**src/rtl/problem2_pkg.sv**
```systemverilog
// Shared types and constants for the problem2 sweep controller.
// Optional logging ports are enabled with the PROBLEM2_SWEEP_LOG_EN macro.
package problem2_pkg;

  typedef enum logic [1:0] {
    ST_IDLE,
    ST_WAIT,
    ST_SAMPLE,
    ST_DONE
  } state_e;

  localparam int unsigned NUM_VECS = 8;

  // Expected {x,ab,ac} for input vector {a,b,c} = index
  localparam logic [2:0] EXP_TBL [0:7] = '{
    3'b000, 3'b000, 3'b000, 3'b000,
    3'b000, 3'b101, 3'b110, 3'b111
  };

endpackage

```
**src/rtl/problem2_ref_model.sv**
```systemverilog
// Functional reference for problem2: AB = A&B, AC = A&C, X = AB|AC.
// Output is packed as {x,ab,ac}; input is {a,b,c} with A as MSB.
module problem2_ref_model (
  input  logic [2:0] abc_i,
  output logic [2:0] exp_o
);

  logic ab;
  logic ac;

  // Evaluate the reference equations for the driven vector
  always_comb begin
    ab    = abc_i[2] & abc_i[1];
    ac    = abc_i[2] & abc_i[0];
    exp_o = {ab | ac, ab, ac};
  end

endmodule

```
**src/rtl/problem2_sweep_ctrl.sv**
```systemverilog
// On-chip exerciser for problem2: walks {a,b,c} through 000..111, waits
// SETTLE_CYCLES+1 cycles per vector, then compares the block outputs against
// the reference and counts mismatching vectors.
// Macro PROBLEM2_SWEEP_LOG_EN adds first-failure capture ports.
module problem2_sweep_ctrl
  import problem2_pkg::*;
#(
  parameter int unsigned SETTLE_CYCLES = 2,
  parameter bit          USE_EXP_TBL   = 1'b0
) (
  input  logic       clk,
  input  logic       rst_n,
  input  logic       start,
  output logic       a,
  output logic       b,
  output logic       c,
  input  logic       x_in,
  input  logic       ab_in,
  input  logic       ac_in,
  output logic       busy,
  output logic       done,
  output logic       pass,
  output logic [3:0] err_cnt,
  output logic [2:0] vec_idx
`ifdef PROBLEM2_SWEEP_LOG_EN
  ,
  output logic       first_fail_vld,
  output logic [2:0] first_fail_vec,
  output logic [2:0] first_fail_obs
`endif
);

  localparam logic [3:0] SETTLE_LD = 4'(SETTLE_CYCLES);
  localparam logic [2:0] LAST_VEC  = 3'(NUM_VECS - 1);

  state_e     state_q, state_d;
  logic [3:0] cnt_q, cnt_d;
  logic [2:0] vec_q, vec_d;
  logic [3:0] err_q, err_d;
  logic       pass_q, pass_d;
  logic       busy_q, busy_d;

  logic [2:0] exp_vec;
  logic [2:0] obs_vec;
  logic       mismatch;

`ifdef PROBLEM2_SWEEP_LOG_EN
  logic       ff_vld_q, ff_vld_d;
  logic [2:0] ff_vec_q, ff_vec_d;
  logic [2:0] ff_obs_q, ff_obs_d;
`endif

  // Exactly one expected-value source is built: table lookup or functional model
  generate
    if (USE_EXP_TBL) begin : g_tbl
      assign exp_vec = EXP_TBL[vec_q];
    end else begin : g_ref
      problem2_ref_model u_ref (
        .abc_i (vec_q),
        .exp_o (exp_vec)
      );
    end
  endgenerate

  assign obs_vec  = {x_in, ab_in, ac_in};
  assign mismatch = (obs_vec != exp_vec);

  // State register
  always_ff @(posedge clk or negedge rst_n) begin
    if (!rst_n) begin
      state_q <= ST_IDLE;
    end else begin
      state_q <= state_d;
    end
  end

  // Next-state logic
  always_comb begin
    state_d = state_q;
    case (state_q)
      ST_IDLE:   if (start) state_d = ST_WAIT;
      ST_WAIT:   if (cnt_q == '0) state_d = ST_SAMPLE;
      ST_SAMPLE: state_d = (vec_q == LAST_VEC) ? ST_DONE : ST_WAIT;
      ST_DONE:   state_d = ST_IDLE;
      default:   state_d = ST_IDLE;
    endcase
  end

  // Datapath next values: settle counter, vector index, error bookkeeping
  always_comb begin
    cnt_d  = cnt_q;
    vec_d  = vec_q;
    err_d  = err_q;
    pass_d = pass_q;
    busy_d = busy_q;
`ifdef PROBLEM2_SWEEP_LOG_EN
    ff_vld_d = ff_vld_q;
    ff_vec_d = ff_vec_q;
    ff_obs_d = ff_obs_q;
`endif
    case (state_q)
      ST_IDLE: begin
        if (start) begin
          vec_d  = '0;
          cnt_d  = SETTLE_LD;
          err_d  = '0;
          pass_d = 1'b0;
          busy_d = 1'b1;
`ifdef PROBLEM2_SWEEP_LOG_EN
          ff_vld_d = 1'b0;
          ff_vec_d = '0;
          ff_obs_d = '0;
`endif
        end
      end
      ST_WAIT: begin
        if (cnt_q != '0) cnt_d = cnt_q - 4'd1;
      end
      ST_SAMPLE: begin
        if (mismatch) begin
          err_d = err_q + 4'd1;
`ifdef PROBLEM2_SWEEP_LOG_EN
          if (!ff_vld_q) begin
            ff_vld_d = 1'b1;
            ff_vec_d = vec_q;
            ff_obs_d = obs_vec;
          end
`endif
        end
        if (vec_q != LAST_VEC) begin
          vec_d = vec_q + 3'd1;
          cnt_d = SETTLE_LD;
        end
      end
      ST_DONE: begin
        pass_d = (err_q == '0);
        busy_d = 1'b0;
      end
      default: ;
    endcase
  end

  // Datapath registers
  always_ff @(posedge clk or negedge rst_n) begin
    if (!rst_n) begin
      cnt_q  <= '0;
      vec_q  <= '0;
      err_q  <= '0;
      pass_q <= 1'b0;
      busy_q <= 1'b0;
`ifdef PROBLEM2_SWEEP_LOG_EN
      ff_vld_q <= 1'b0;
      ff_vec_q <= '0;
      ff_obs_q <= '0;
`endif
    end else begin
      cnt_q  <= cnt_d;
      vec_q  <= vec_d;
      err_q  <= err_d;
      pass_q <= pass_d;
      busy_q <= busy_d;
`ifdef PROBLEM2_SWEEP_LOG_EN
      ff_vld_q <= ff_vld_d;
      ff_vec_q <= ff_vec_d;
      ff_obs_q <= ff_obs_d;
`endif
    end
  end

  // Output decode: drive bits follow the vector index, done marks the DONE state
  always_comb begin
    {a, b, c} = vec_q;
    vec_idx   = vec_q;
    busy      = busy_q;
    done      = (state_q == ST_DONE);
    pass      = pass_q;
    err_cnt   = err_q;
`ifdef PROBLEM2_SWEEP_LOG_EN
    first_fail_vld = ff_vld_q;
    first_fail_vec = ff_vec_q;
    first_fail_obs = ff_obs_q;
`endif
  end

endmodule

```
**config.mk**
```make
export PLATFORM = asap7
export DESIGN_NAME = problem2_sweep_ctrl
export DESIGN_NICKNAME = d
export VERILOG_FILES = /design/src/rtl/problem2_pkg.sv /design/src/rtl/problem2_ref_model.sv /design/src/rtl/problem2_sweep_ctrl.sv
export SDC_FILE = /design/constraint.sdc
export NUM_CORES = 1
export LEC_CHECK = 0
export ABC_AREA = 0
export BUFFER_PORTS_ARGS = -buffer_cell BUFx2_ASAP7_75t_R
export CAP_MARGIN = 25
export CORE_ASPECT_RATIO = 2
export CORE_MARGIN = 1
export CORE_UTILIZATION = 30
export CORNER = TC
export CTS_BUF_LIST = BUFx2_ASAP7_75t_R
export DETAILED_ROUTE_END_ITERATION = 6
export PLACE_DENSITY = 0.51
export RECOVER_POWER = 25
export SLEW_MARGIN = 20
export SYNTH_ARGS = -nofsm -noshare
export SYNTH_HDL_FRONTEND = slang
export SYNTH_SLANG_ARGS = --single-unit
```
**constraint.sdc**
```tcl
# times in ps, capacitances in fF
create_clock -name clk -period 240 [get_ports clk]
set_clock_uncertainty 15 [all_clocks]
set_input_delay 36 -clock clk [delete_from_list [all_inputs] [get_ports clk]]
set_output_delay 36 -clock clk [all_outputs]
set_load 0.5 [all_outputs]
```
## Yosys cells after proc, flatten, opt, wreduce, memory -nomap -nowiden

Cells that the tools add are included.

| cells by class | value |
|---|---|
| add/sub/neg operators | 3 |
| equality and inequality tests | 11 |
| muxes and demuxes | 18 |
| bitwise gates (word level) | 3 |
| reduce and logical (&&, ||, !) cells | 12 |

Operators with widths:

| cell | number |
|---|---|
| $mux 4 | 5 |
| $pmux 4 s3 | 1 |
| $ne 2x2->1 const B | 5 |
| $logic_not 4->1 | 2 |
| $pmux 2 s4 | 1 |
| $pmux 4 s2 | 1 |
| $mux 2 | 3 |
| $mux 3 | 2 |
| $pmux 3 s2 | 1 |
| $reduce_and 3->1 | 2 |
| $add 4x1->4 const B | 1 |
| $eq 2x2->1 const B | 2 |
| $pmux 1 s2 | 2 |
| $reduce_and 2->1 | 2 |
| $reduce_and 4->1 | 1 |
| $reduce_bool 2->1 | 2 |
| $reduce_bool 4->1 | 1 |
| $sub 4x1->4 const B | 1 |
| $add 3x1->3 const B | 1 |
| $eq 3x3->1 const B | 1 |
| $ne 3x3->1 | 1 |
| $ne 3x3->1 const B | 1 |
| $reduce_bool 3->1 | 1 |
| $and 1x1->1 | 2 |
| other kinds (4) | 5 |

| word-level totals | value |
|---|---|
| flip-flop bits (word level) | 15 |
| input port bits | 6 |
| output and inout port bits | 13 |
| word-level logic and storage cells | 53 |

## Depth between registers and ports, before layout

Gate-level depths: netlist of the first run.

| logic depth | value |
|---|---|
| word-level depth | 5 |
| gate-level depth with buffers | 6 |
| mapped depth without buffers | 5 |

## By module

From an unflattened synthesis of the first run, not the netlist that was laid out.

| second synthesis, totals | value |
|---|---|
| cells, all modules | 96 |
| area total of the unflattened synthesis | 13.530 um^2 |

By module, submodules not included:

| module | times used | cells each | area each (um^2) | seq. area each (um^2) |
|---|---|---|---|---|
| problem2_sweep_ctrl | 1 | 91 | 13.107 | 5.686 |
| problem2_ref_model | 1 | 5 | 0.423 | 0.000 |

## Least setup slack after synthesis of the first run

OpenSTA, ideal clock, no wires.

| path | value |
|---|---|
| path type | register to register |
| from | reg vec_q[0], in the netlist vec_idx[0] |
| to | reg err_q[1], in the netlist err_cnt[1] |
| setup time | 20.6 ps |
| arrival | 212.9 ps |
| data required time | 204.4 ps |
| setup slack | -8.4 ps |
| cell stages (with the launch flop) | 5 |
| buffers on the path | 0 |
| clock period less this slack | 248.4 ps |
| cell sequence | DFFASRHQNx1 > OR4x2 > AO221x2 > NAND2x1 > AO221x2 |

| between the ends | value |
|---|---|
| cells in the longest elaborated chain, start to end | 5 |

RTL lines:

| element | RTL line | source |
|---|---|---|
| start, declared | problem2_sweep_ctrl.sv:38 | `logic [2:0] vec_q, vec_d;` |
| start signal, assigned | problem2_sweep_ctrl.sv:158 | `vec_q <= vec_d;` |
| $and 1x1->1 (*) | problem2_ref_model.sv:14 | `ac = abc_i[2] & abc_i[0];` |
| $or 1x1->1 | problem2_ref_model.sv:15 | `exp_o = {ab \| ac, ab, ac};` |
| $ne 3x3->1 (*) | problem2_sweep_ctrl.sv:66 | `assign mismatch = (obs_vec != exp_vec);` |
| $ne 2x2->1 (no line) (*) | - |  |
| $reduce_and 3->1 (no line) (*) | - |  |
| end signal, assigned | problem2_sweep_ctrl.sv:159 | `err_q <= err_d;` |
| end, declared | problem2_sweep_ctrl.sv:39 | `logic [3:0] err_q, err_d;` |

Every way passes the cells marked *; elsewhere a longest branch is shown, timed or not.
A chain may end at the register's enable or synchronous reset.

## Final worst setup path of the first run

| path | value |
|---|---|
| from | reg vec_q[1], in the netlist vec_idx[1] |
| to | reg err_q[2], in the netlist err_cnt[2] |

| between the ends | value |
|---|---|
| cells in the longest elaborated chain, start to end | 5 |

RTL lines:

| element | RTL line | source |
|---|---|---|
| $and 1x1->1 (*) | problem2_ref_model.sv:13 | `ab = abc_i[2] & abc_i[1];` |
| $or 1x1->1 | problem2_ref_model.sv:15 |  |
| $ne 3x3->1 (*) | problem2_sweep_ctrl.sv:66 |  |
| $ne 2x2->1 (no line) (*) | - |  |
| $reduce_and 3->1 (no line) (*) | - |  |

Marked as above.

==> results of run 1 <==
-- stage by stage --
stage / worst slack (ps) / total power [mW]
global placement: -10.88 / 0.3211
global route: -21.74 / 0.3808
floorplan: -8.449 / 0.2628
finish: -16.17 / 0.3626
detailed placement: -14.85 / 0.3213
CTS: -18.60 / 0.3626
-- sequential cells by signal, indices dropped and copies added (netlist names) --
register / flops
vec_idx: 3
err_cnt: 4
cnt_q: 4
state_q: 2
pass: 1
busy: 1
-- final timing paths --
check,start,to,slack [ps],cells after the start
max,vec_idx[1],err_cnt[2],-16,4
min,rst_n,cnt_q[1],7,3
max reg2reg,vec_idx[1],err_cnt[2],-16,4
min reg2reg,cnt_q[1],cnt_q[1],51,1
max in group asynchronous,rst_n,err_cnt[0],180,3
min in group clk,start,vec_idx[2],12,3
-- cell usage after synthesis, drive strengths merged --
master	number
AND2	5
AND3	9
AND4	3
AO21	11
AO22	2
AO221	6
AO32	3
AOI21	1
BUF	5
DFFASRHQN	15
INV	20
NAND2	5
NOR2	4
OA21	3
OA211	1
OAI21	1
OR3	2
OR4	3
TIEHI	1
-- area by class of cell --
class	instances	share of cell area (%)
Tap cell	68	11.02
Timing Repair Buffer	30	13.29
Clock buffer	3	1.216
Inverter	20	5.186
Multi-Input combinational cell	59	33.71
Clock inverter	1	0.3241
Tie cell	15	3.647
Sequential cell	15	31.60
-- layer usage --
| metal | global-route usage, % | wire length (um) |
|---|---|---|
| M4 | 1.725 | 24 |
| M7 | 0 | 0 |
| M3 | 8.647 | 124 |
| M5 | 1.773 | 7 |
| M2 | 9.859 | 104 |
| M6 | 0 | 0 |
-- critical path, stage by stage (launching register included) --
cell	delay [ps]
DFFASRHQNx1	81
OR4x2	50
AO221x2	43
NAND2x2	16
AO221x2	32
-- logic make-up (layout without fill, tap and decap cells) --
family | after synthesis | count (layout) | synth area share (%)
simple gates | 31 | 31 | 21.70
compound gates | 28 | 28 | 24.27
buf+inv | 25 | 54 | 10.07
flops | 15 | 15 | 43.62
other cells | 1 | 15 | 0.3356
-- power groups by stage --
stage | Sequential (mW) | Clock, mW | Combinational, mW
global route | 0.117 | 0.0427 | 0.222
detailed placement | 0.117 | 0 | 0.204
floorplan | 0.117 | 0 | 0.146
global placement | 0.117 | 0 | 0.204
finish | 0.115 | 0.0386 | 0.209
CTS | 0.115 | 0.0402 | 0.207
-- what timing repair did --
action / 4_1_cts / 5_1_grt
endpoints found under the hold margin: 15 / 0
hold buffers: 2 / 0
resized for setup: 1 / 1
setup buffers: 0 / 1
setup endpoints to repair: 4 / 5
==> out/metrics.cfg, run 1 <==
[run_status]
status = complete, but fails checks
violations = negative setup slack

[route]
routed_wl_um = 261
via_per_inst = 4.820
detail-route-antenna-nets = 0
drc = 0
drt-wirelength-per-cell_um = 1.237
drtIter0Drc = 38
drtPass1Iterations = 2
route.vias.total = 1017

[clock_network]
clkSinkCount = 15
cts_buffers = 3
clockRootBuffer = BUFx2
cts_htree_levels = 1
tritoncts = built
clkTransAtPathRegs_ps = 29
insertion_delay_ps = 44
cts_buffer_depth = 2

[power_and_ir_drop]
pwr-share-clk_pct = 10.6
combPwrFrac_pct = 57.7
pwr_density_cell_nw_per_um2 = 20160
power_leakage_nw = 12.47
vdd_drop_max_mv = 8.229
cell_internal_pwr_mw = 0.2134
p_seq_share_pct = 31.6
p_sw_share_pct = 41.16
switchingPower_mw = 0.1493

[sta]
fmax_mhz = 3904
period_share_pct = 106.7
period_minus_slack_ps = 256.2
rsz0062_at_grt = yes
holdWs_ps = 6.681
setup_violations = 4
worst-slew-pin-transition_ps = 66.28
setup-tns-final_ps = -55.18
slew_headroom_pct = 79.29
hold_viol = 0
slew_violations = 0
worst_slack_ps = -16.17

[worst_setup_path]
endpoint_kind = flop
required_ps = 252
cp.arrival_ps = 268
critPathLaunchType = flop
crit_fanout = 5
path_class = flop to flop

[synthesis]
post-synth-top-area-fraction_pct = 43.62
synth-seq-area-share_pct = 43.62
synthDistinctLibCells = 23
synth_area_leaders = DFFASRHQNx1 44%, AO21x1 7.4%, AND3x1 6.0%, INVx1 5.4%, AO221x2 4.9%
synth_area_um2 = 13.04
synth_area_per_cell_um2 = 0.1304
syn_inst = 100
yosys_warnings = 1
synth_seq_cells = 15
synth_top_area_cell = DFFASRHQNx1

[cells_and_area]
final_common_cell = BUFx2
nNetsFinal = 150
drive_gt1_share_pct = 38.46
multiInputGateArea_um2 = 6.065
final_area_um2 = 17.99
antenna_cells = 0
layout_common_cells = 23 x BUFx2, 16 x INVx1, 15 x DFFASRHQNx1, 15 x TIEHIx1, 10 x AO21x1
n_fill_cell = 247
fin_cells = 211
seq_area_um2 = 5.686
fin_util_pct = 42.70
areaGrowthSynthToFinish_pct = 38.03

[floorplan]
core_um2 = 42.14
dieArea_um2 = 75.39
initial_core_util_pct = 30.94
die_y_um = 11.32
num_rows = 34
dieWidth_um = 6.660
ios = 19

[flow_run]
cap_viol_max_count = 0

[grt]
grt_max_degree = 16
grt_pass1_wl_um = 429
track_usage_pct = 4.483
gr-total-overflow = 0
grt_pass1_vias = 952

[placed_design]
place_hpwl_um = 200.7
post_dp_cell_area_um2 = 17.41
port_buffers = 18
dp_cells = 204
finalWeightedCongestion = 0.5166

[hold_path]
min_path_type = input port to async pin

Power figures use the tool's default switching activity.
==> inputs of run 2 (changes only) <==
--- a/config.mk
+++ b/config.mk
@@ -13,8 +13,8 @@
 export CORE_UTILIZATION = 30
 export CORNER = TC
 export CTS_BUF_LIST = BUFx2_ASAP7_75t_R
+export CTS_CLUSTER_SIZE = 16
 export DETAILED_ROUTE_END_ITERATION = 6
-export PLACE_DENSITY = 0.51
 export RECOVER_POWER = 25
 export SLEW_MARGIN = 20
 export SYNTH_ARGS = -nofsm -noshare
==> run 2 against run 1 <==
- the run still ends with negative setup slack unresolved
- hold slack improved by 0.80 ps
- routed wire length down 3.1%
- critical path depth is the same
- clock power barely moved
- sequential cell count unchanged
- register-to-register slack improved by 5 ps
- sequential share of layout area grew 0.18 points
- die area did not move
- via count is 3.3% higher
- largest cell class unchanged
==> out/metrics.cfg, run 2 (same netlist as run 1, synthesis figures left out) <==
[worst_setup_path]
path_class = flop to flop
required_ps = 252  ; about the same
crit_fanout = 4  ; -1
critPathLaunchType = flop
endpoint_kind = flop
cp.arrival_ps = 263  ; -5 ps

[clock_network]
clkSinkCount = 15  ; unchanged
clockRootBuffer = BUFx2
cts_htree_levels = 1  ; unchanged
cts_buffer_depth = 2  ; unchanged
insertion_delay_ps = 44  ; about the same
clkTransAtPathRegs_ps = 29  ; about the same
cts_buffers = 3  ; unchanged
tritoncts = built

[route]
dr_wl_m4_um = 17  ; -29%
drtPass1Iterations = 2  ; unchanged
drt-m2-wl_um = 101  ; -2.9%
detail-route-antenna-nets = 0  ; unchanged
drc = 0  ; unchanged
drtIter0Drc = 18  ; -53%
route.vias.total = 1051  ; +3.3%
dr_wl_m3_um = 125  ; +0.81%
via_per_inst = 5.005  ; +3.8%
routed_wl_um = 253  ; -3.1%
drt-wirelength-per-cell_um = 1.205  ; -2.6%

[grt]
gr-total-overflow = 0  ; unchanged
grt_pass1_vias = 1018  ; +6.9%
use_m3_pct = 8.688  ; +0.041 points
grt_use_m4_pct = 1.668  ; -0.058 points
grt_pass1_wl_um = 427  ; -0.47%
grtUsagem2_pct = 9.504  ; -0.36 points
track_usage_pct = 4.397  ; -0.087 points
grt_max_degree = 16  ; unchanged
busiest_layer = M2

[placed_design]
dp_cells = 203  ; -0.49%
finalWeightedCongestion = 0.5432  ; +5.1%
port_buffers = 18  ; unchanged
place_hpwl_um = 192.2  ; -4.2%

[power_and_ir_drop]
vdd_drop_max_mv = 6.980  ; -15%
switchingPower_mw = 0.1479  ; -0.94%
combPwrFrac_pct = 57.1  ; -0.6 points
cell_internal_pwr_mw = 0.2099  ; -1.6%
p_seq_share_pct = 32.1  ; +0.5 points
pwr_density_cell_nw_per_um2 = 20000  ; -0.77%
power_leakage_nw = 12.32  ; -1.2%
pwr-share-clk_pct = 10.8  ; +0.2 points
p_sw_share_pct = 41.33  ; +0.16 points

[floorplan]
initial_core_util_pct = 30.94  ; unchanged
num_rows = 34  ; unchanged
dieWidth_um = 6.660  ; unchanged
dieArea_um2 = 75.39  ; unchanged
ios = 19  ; unchanged
die_y_um = 11.32  ; unchanged
core_um2 = 42.14  ; unchanged

[cells_and_area]
final_common_cell = BUFx2
n_fill_cell = 249  ; +0.81%
fin_cells = 210  ; -0.47%
layout_common_cells = 23 x BUFx2, 16 x INVx1, 15 x DFFASRHQNx1, 15 x TIEHIx1, 11 x AO21x1
nNetsFinal = 149  ; -0.67%
antenna_cells = 0  ; unchanged
areaGrowthSynthToFinish_pct = 37.24
drive_gt1_share_pct = 37.32  ; -1.1 points
fin_util_pct = 42.46  ; -0.24 points

[sta]
hold_viol = 0  ; unchanged
worst_slack_ps = -11.25  ; +4.922 ps
worst-slew-pin-transition_ps = 66.45  ; +0.1752 ps
fmax_mhz = 3980  ; +2.0%
setup_violations = 4  ; unchanged
period_share_pct = 104.7  ; -2.1 points
period_minus_slack_ps = 251.2  ; -4.922 ps
rsz0062_at_grt = yes
slew_headroom_pct = 79.23  ; about the same
slew_violations = 0  ; unchanged

[run_status]
status = complete, but fails checks
violations = negative setup slack

[flow_run]
cap_viol_max_count = 0  ; unchanged

[hold_path]
min_path_type = input port to async pin

==> run 2: changes by cell type in the layout (fill, tap and decap cells not counted), sizes merged <==
cell	change
BUF	-1
==> run 2: cell type report <==
cell class                 instances  area (um2)  area share (%)
inverter                          20      0.9331           5.216
tie                               15      0.6561           3.667
timing repair buffer              29       2.304           12.88
tap                               68       1.983           11.08
clock inverter                     1     0.05832          0.3260
multi-input combinational         59       6.051           33.82
clock buffer                       3      0.2187           1.222
sequential                        15       5.686           31.78
==> run 2: power groups by stage <==
stage | Combinational (mW) | Sequential, mW | Clock, mW
after global routing | 0.216 | 0.117 | 0.0421
final | 0.204 | 0.115 | 0.0387
after floorplan | 0.146 | 0.117 | 0
after global placement | 0.198 | 0.118 | 0
after CTS | 0.206 | 0.115 | 0.0400
after detailed placement | 0.199 | 0.118 | 0
==> run 2: layer usage <==
metal  share of wire (%)  up-vias
M7                     0        -
M6                     0        0
M5                   3.2        0
M4                   6.7       10
M3                    49       42
M2                    40      585
M1                     -      414
==> run 2: worst paths after layout <==
path / from / slack [ps] / cells past startpoint / to
hold reg to reg: cnt_q[1] / 50 / 1 / cnt_q[1]
max in group asynchronous: rst_n / 180 / 3 / err_cnt[0]
min in group clk: start / 13 / 3 / vec_idx[2]
hold / removal: rst_n / 7 / 3 / cnt_q[0]
setup / recovery: vec_idx[1] / -11 / 4 / err_cnt[1]
setup reg to reg: vec_idx[1] / -11 / 4 / err_cnt[1]
==> run 2: worst max-delay path, stage by stage (launching register included) <==
cell,delay (ps)
DFFASRHQNx1,77
OR4x2,49
AO221x2,43
NAND2x2,16
AO221x2,32
==> run 2: repair_timing <==
action                                  4_1_cts  5_1_grt
endpoints found under the setup margin        4        4
resized for setup                             1        0
endpoints found under the hold margin        15        0
setup buffers                                 1        0
hold buffers                                  2        0
==> run 2: through the flow <==
stage	hold slack (ps)	setup TNS [ps]	cell area, um2	setup slack, ps	total power [mW]
2_1_floorplan	-0.1627	-25.22	13.65	-8.449	0.2628
3_3_place_gp	31.32	-31.96	17.32	-10.37	0.3161
3_5_place_dp	31.31	-39.18	17.32	-13.07	0.3165
4_1_cts	6.961	-34.25	17.89	-11.24	0.3607
5_1_grt	7.784	-56.45	17.89	-16.49	0.3748
6_report	7.481	-34.31	17.89	-11.25	0.3578
==> inputs of run 3 (changes only) <==
--- a/config.mk
+++ b/config.mk
@@ -8,6 +8,8 @@
 export ABC_AREA = 0
 export BUFFER_PORTS_ARGS = -buffer_cell BUFx2_ASAP7_75t_R
 export CAP_MARGIN = 25
+export CELL_PAD_IN_SITES_DETAIL_PLACEMENT = 1
+export CELL_PAD_IN_SITES_GLOBAL_PLACEMENT = 1
 export CORE_ASPECT_RATIO = 2
 export CORE_MARGIN = 1
 export CORE_UTILIZATION = 30
@@ -15,6 +17,7 @@
 export CTS_BUF_LIST = BUFx2_ASAP7_75t_R
 export CTS_CLUSTER_SIZE = 16
 export DETAILED_ROUTE_END_ITERATION = 6
+export PLACE_DENSITY_LB_ADDON = 0.1
 export RECOVER_POWER = 25
 export SLEW_MARGIN = 20
 export SYNTH_ARGS = -nofsm -noshare
==> run 3 against run 2 <==
- the run still ends with negative setup slack unresolved
- maximum frequency up 1.8%
- sequential cell count unchanged
- setup slack better by 4.4 ps
- core utilization up 0.45 points
- global-route usage up 0.41 points
- largest power group unchanged
==> out/metrics.cfg, run 3 (same netlist as run 1, synthesis figures left out) <==
[run_status]
status = complete, but fails checks
violations = negative setup slack

[sta]
hold_viol = 0  ; unchanged
period_share_pct = 102.8  ; -1.8 points
worst_slack_ps = -6.829  ; +4.416 ps
period_minus_slack_ps = 246.8  ; -4.416 ps
slew_violations = 0  ; unchanged
slew_headroom_pct = 78.94  ; -0.30 points
setup-tns-final_ps = -20.26  ; +14.05 ps
fmax_mhz = 4051  ; +1.8%
rsz0062_at_grt = yes
worst-slew-pin-transition_ps = 67.40  ; +0.9514 ps
setup_violations = 3  ; -1

[clock_network]
insertion_delay_ps = 44  ; about the same
cts_htree_levels = 1  ; unchanged
clkTransAtPathRegs_ps = 29  ; about the same
clkSinkCount = 15  ; unchanged
clockRootBuffer = BUFx2
tritoncts = built
cts_buffer_depth = 2  ; unchanged
cts_buffers = 3  ; unchanged

[cells_and_area]
layout_common_cells = 21 x BUFx2, 16 x INVx1, 15 x DFFASRHQNx1, 15 x TIEHIx1
areaGrowthSynthToFinish_pct = 38.70
drive_gt1_share_pct = 38.46  ; +1.1 points
final_common_cell = BUFx2
antenna_cells = 0  ; unchanged
nNetsFinal = 150  ; +0.67%

[floorplan]
dieArea_um2 = 75.39  ; unchanged
die_y_um = 11.32  ; unchanged
initial_core_util_pct = 30.94  ; unchanged
dieWidth_um = 6.660  ; unchanged
core_um2 = 42.14  ; unchanged
num_rows = 34  ; unchanged
ios = 19  ; unchanged

[route]
drc = 0  ; unchanged
route.vias.total = 1048  ; -0.29%
drt-wirelength-per-cell_um = 1.299  ; +7.8%
routed_wl_um = 274  ; +8.3%
detail-route-antenna-nets = 0  ; unchanged
drtIter0Drc = 23  ; +5
drtPass1Iterations = 2  ; unchanged
via_per_inst = 4.967  ; -0.76%

[worst_setup_path]
path_class = flop to flop
cp.arrival_ps = 263  ; about the same
required_ps = 256  ; +4 ps
crit_fanout = 4  ; unchanged
endpoint_kind = flop
critPathLaunchType = flop
r2r_cells = 4  ; unchanged
crit_start = vec_idx[2]
r2r_end = err_cnt[2]
r2r_slack_ps = -7  ; +4 ps
r2r_start = vec_idx[2]

[flow_run]
cap_viol_max_count = 0  ; unchanged

[placed_design]
port_buffers = 18  ; unchanged
finalWeightedCongestion = 0.5162  ; -5.0%
place_hpwl_um = 208.5  ; +8.5%

[power_and_ir_drop]
p_total_mw = 0.3649  ; +2.0%
power_leakage_nw = 12.87  ; +4.4%
vdd_drop_max_mv = 6.029  ; -14%
pwr_density_cell_nw_per_um2 = 20180  ; +0.91%

[grt]
grt_pass1_wl_um = 452  ; +5.9%
grt_pass1_vias = 1045  ; +2.7%
gr-total-overflow = 0  ; unchanged
grt_max_degree = 16  ; unchanged
track_usage_pct = 4.807  ; +0.41 points

[hold_path]
min_path_type = input port to async pin

-- run 3: layout make-up --
| type | count | area, um2 |
|---|---|---|
| clock buffers | 3 | 0.2187 |
| clock inverters | 1 | 0.05832 |
| fillers | 310 | 24.06 |
| inverters | 20 | 0.9331 |
| multi-input cells | 59 | 6.065 |
| flip-flops and latches | 15 | 5.686 |
| well taps | 68 | 1.983 |
| tie cells | 15 | 0.6561 |
| repair buffers | 30 | 2.479 |
-- run 3: worst max-delay path by stage --
stage,cells past startpoint,to,slack [ps]
final,4,err_cnt[2],-7
after global routing,5,err_cnt[3],-13
after CTS,4,err_cnt[2],-8
after detailed placement,4,err_cnt[2],-12
after global placement,4,err_cnt[1],-12
after floorplan,4,err_cnt[1],-8
-- run 3: where the power goes --
part	total [mW]	internal (mW)	switching [mW]
Sequential	0.115	0.0919	0.0233
Clock	0.0390	0.0140	0.0250
Combinational	0.211	0.108	0.103
Total	0.365	0.214	0.151
-- run 3: worst max-delay path: stages, from the launching register on --
cell and delay (ps):
DFFASRHQNx1 77, OR4x2 50, AO221x2 43, NAND2x2 16, AO221x2 32
-- run 3: through the flow --
step | instance area, um2 | hold WS [ps] | util [%] | worst slack [ps] | std cells
5_1_grt | 18.08 | 6.845 | 42.91 | -12.97 | 211
2_1_floorplan | 13.65 | -0.1627 | - | -8.449 | 114
3_5_place_dp | 17.32 | 32.10 | 41.11 | -12.35 | 203
3_3_place_gp | 17.32 | 31.98 | 41.11 | -11.57 | 203
6_report | 18.08 | 7.664 | 42.91 | -6.829 | 211
4_1_cts | 17.89 | 7.668 | 42.46 | -7.565 | 210
-- run 3: layer usage --
layer / track usage (%) / vias to the layer above / wire, um
M6: 0 / 0 / 0
M3: 10.34 / 32 / 144
M5: 2.105 / 0 / 10
M2: 8.787 / 590 / 95
M7: 0 / - / 0
M4: 2.128 / 10 / 22
M1: - / 416 / -
-- run 3: timing repair --
action / CTS / global route
hold buffers: 2 / 0
gates resized for setup: 1 / 4
setup endpoints to repair: 4 / 5
hold endpoints to repair: 15 / 0
setup buffers: 1 / 1
pin swaps: 0 / 0
cloned: 0 / 0
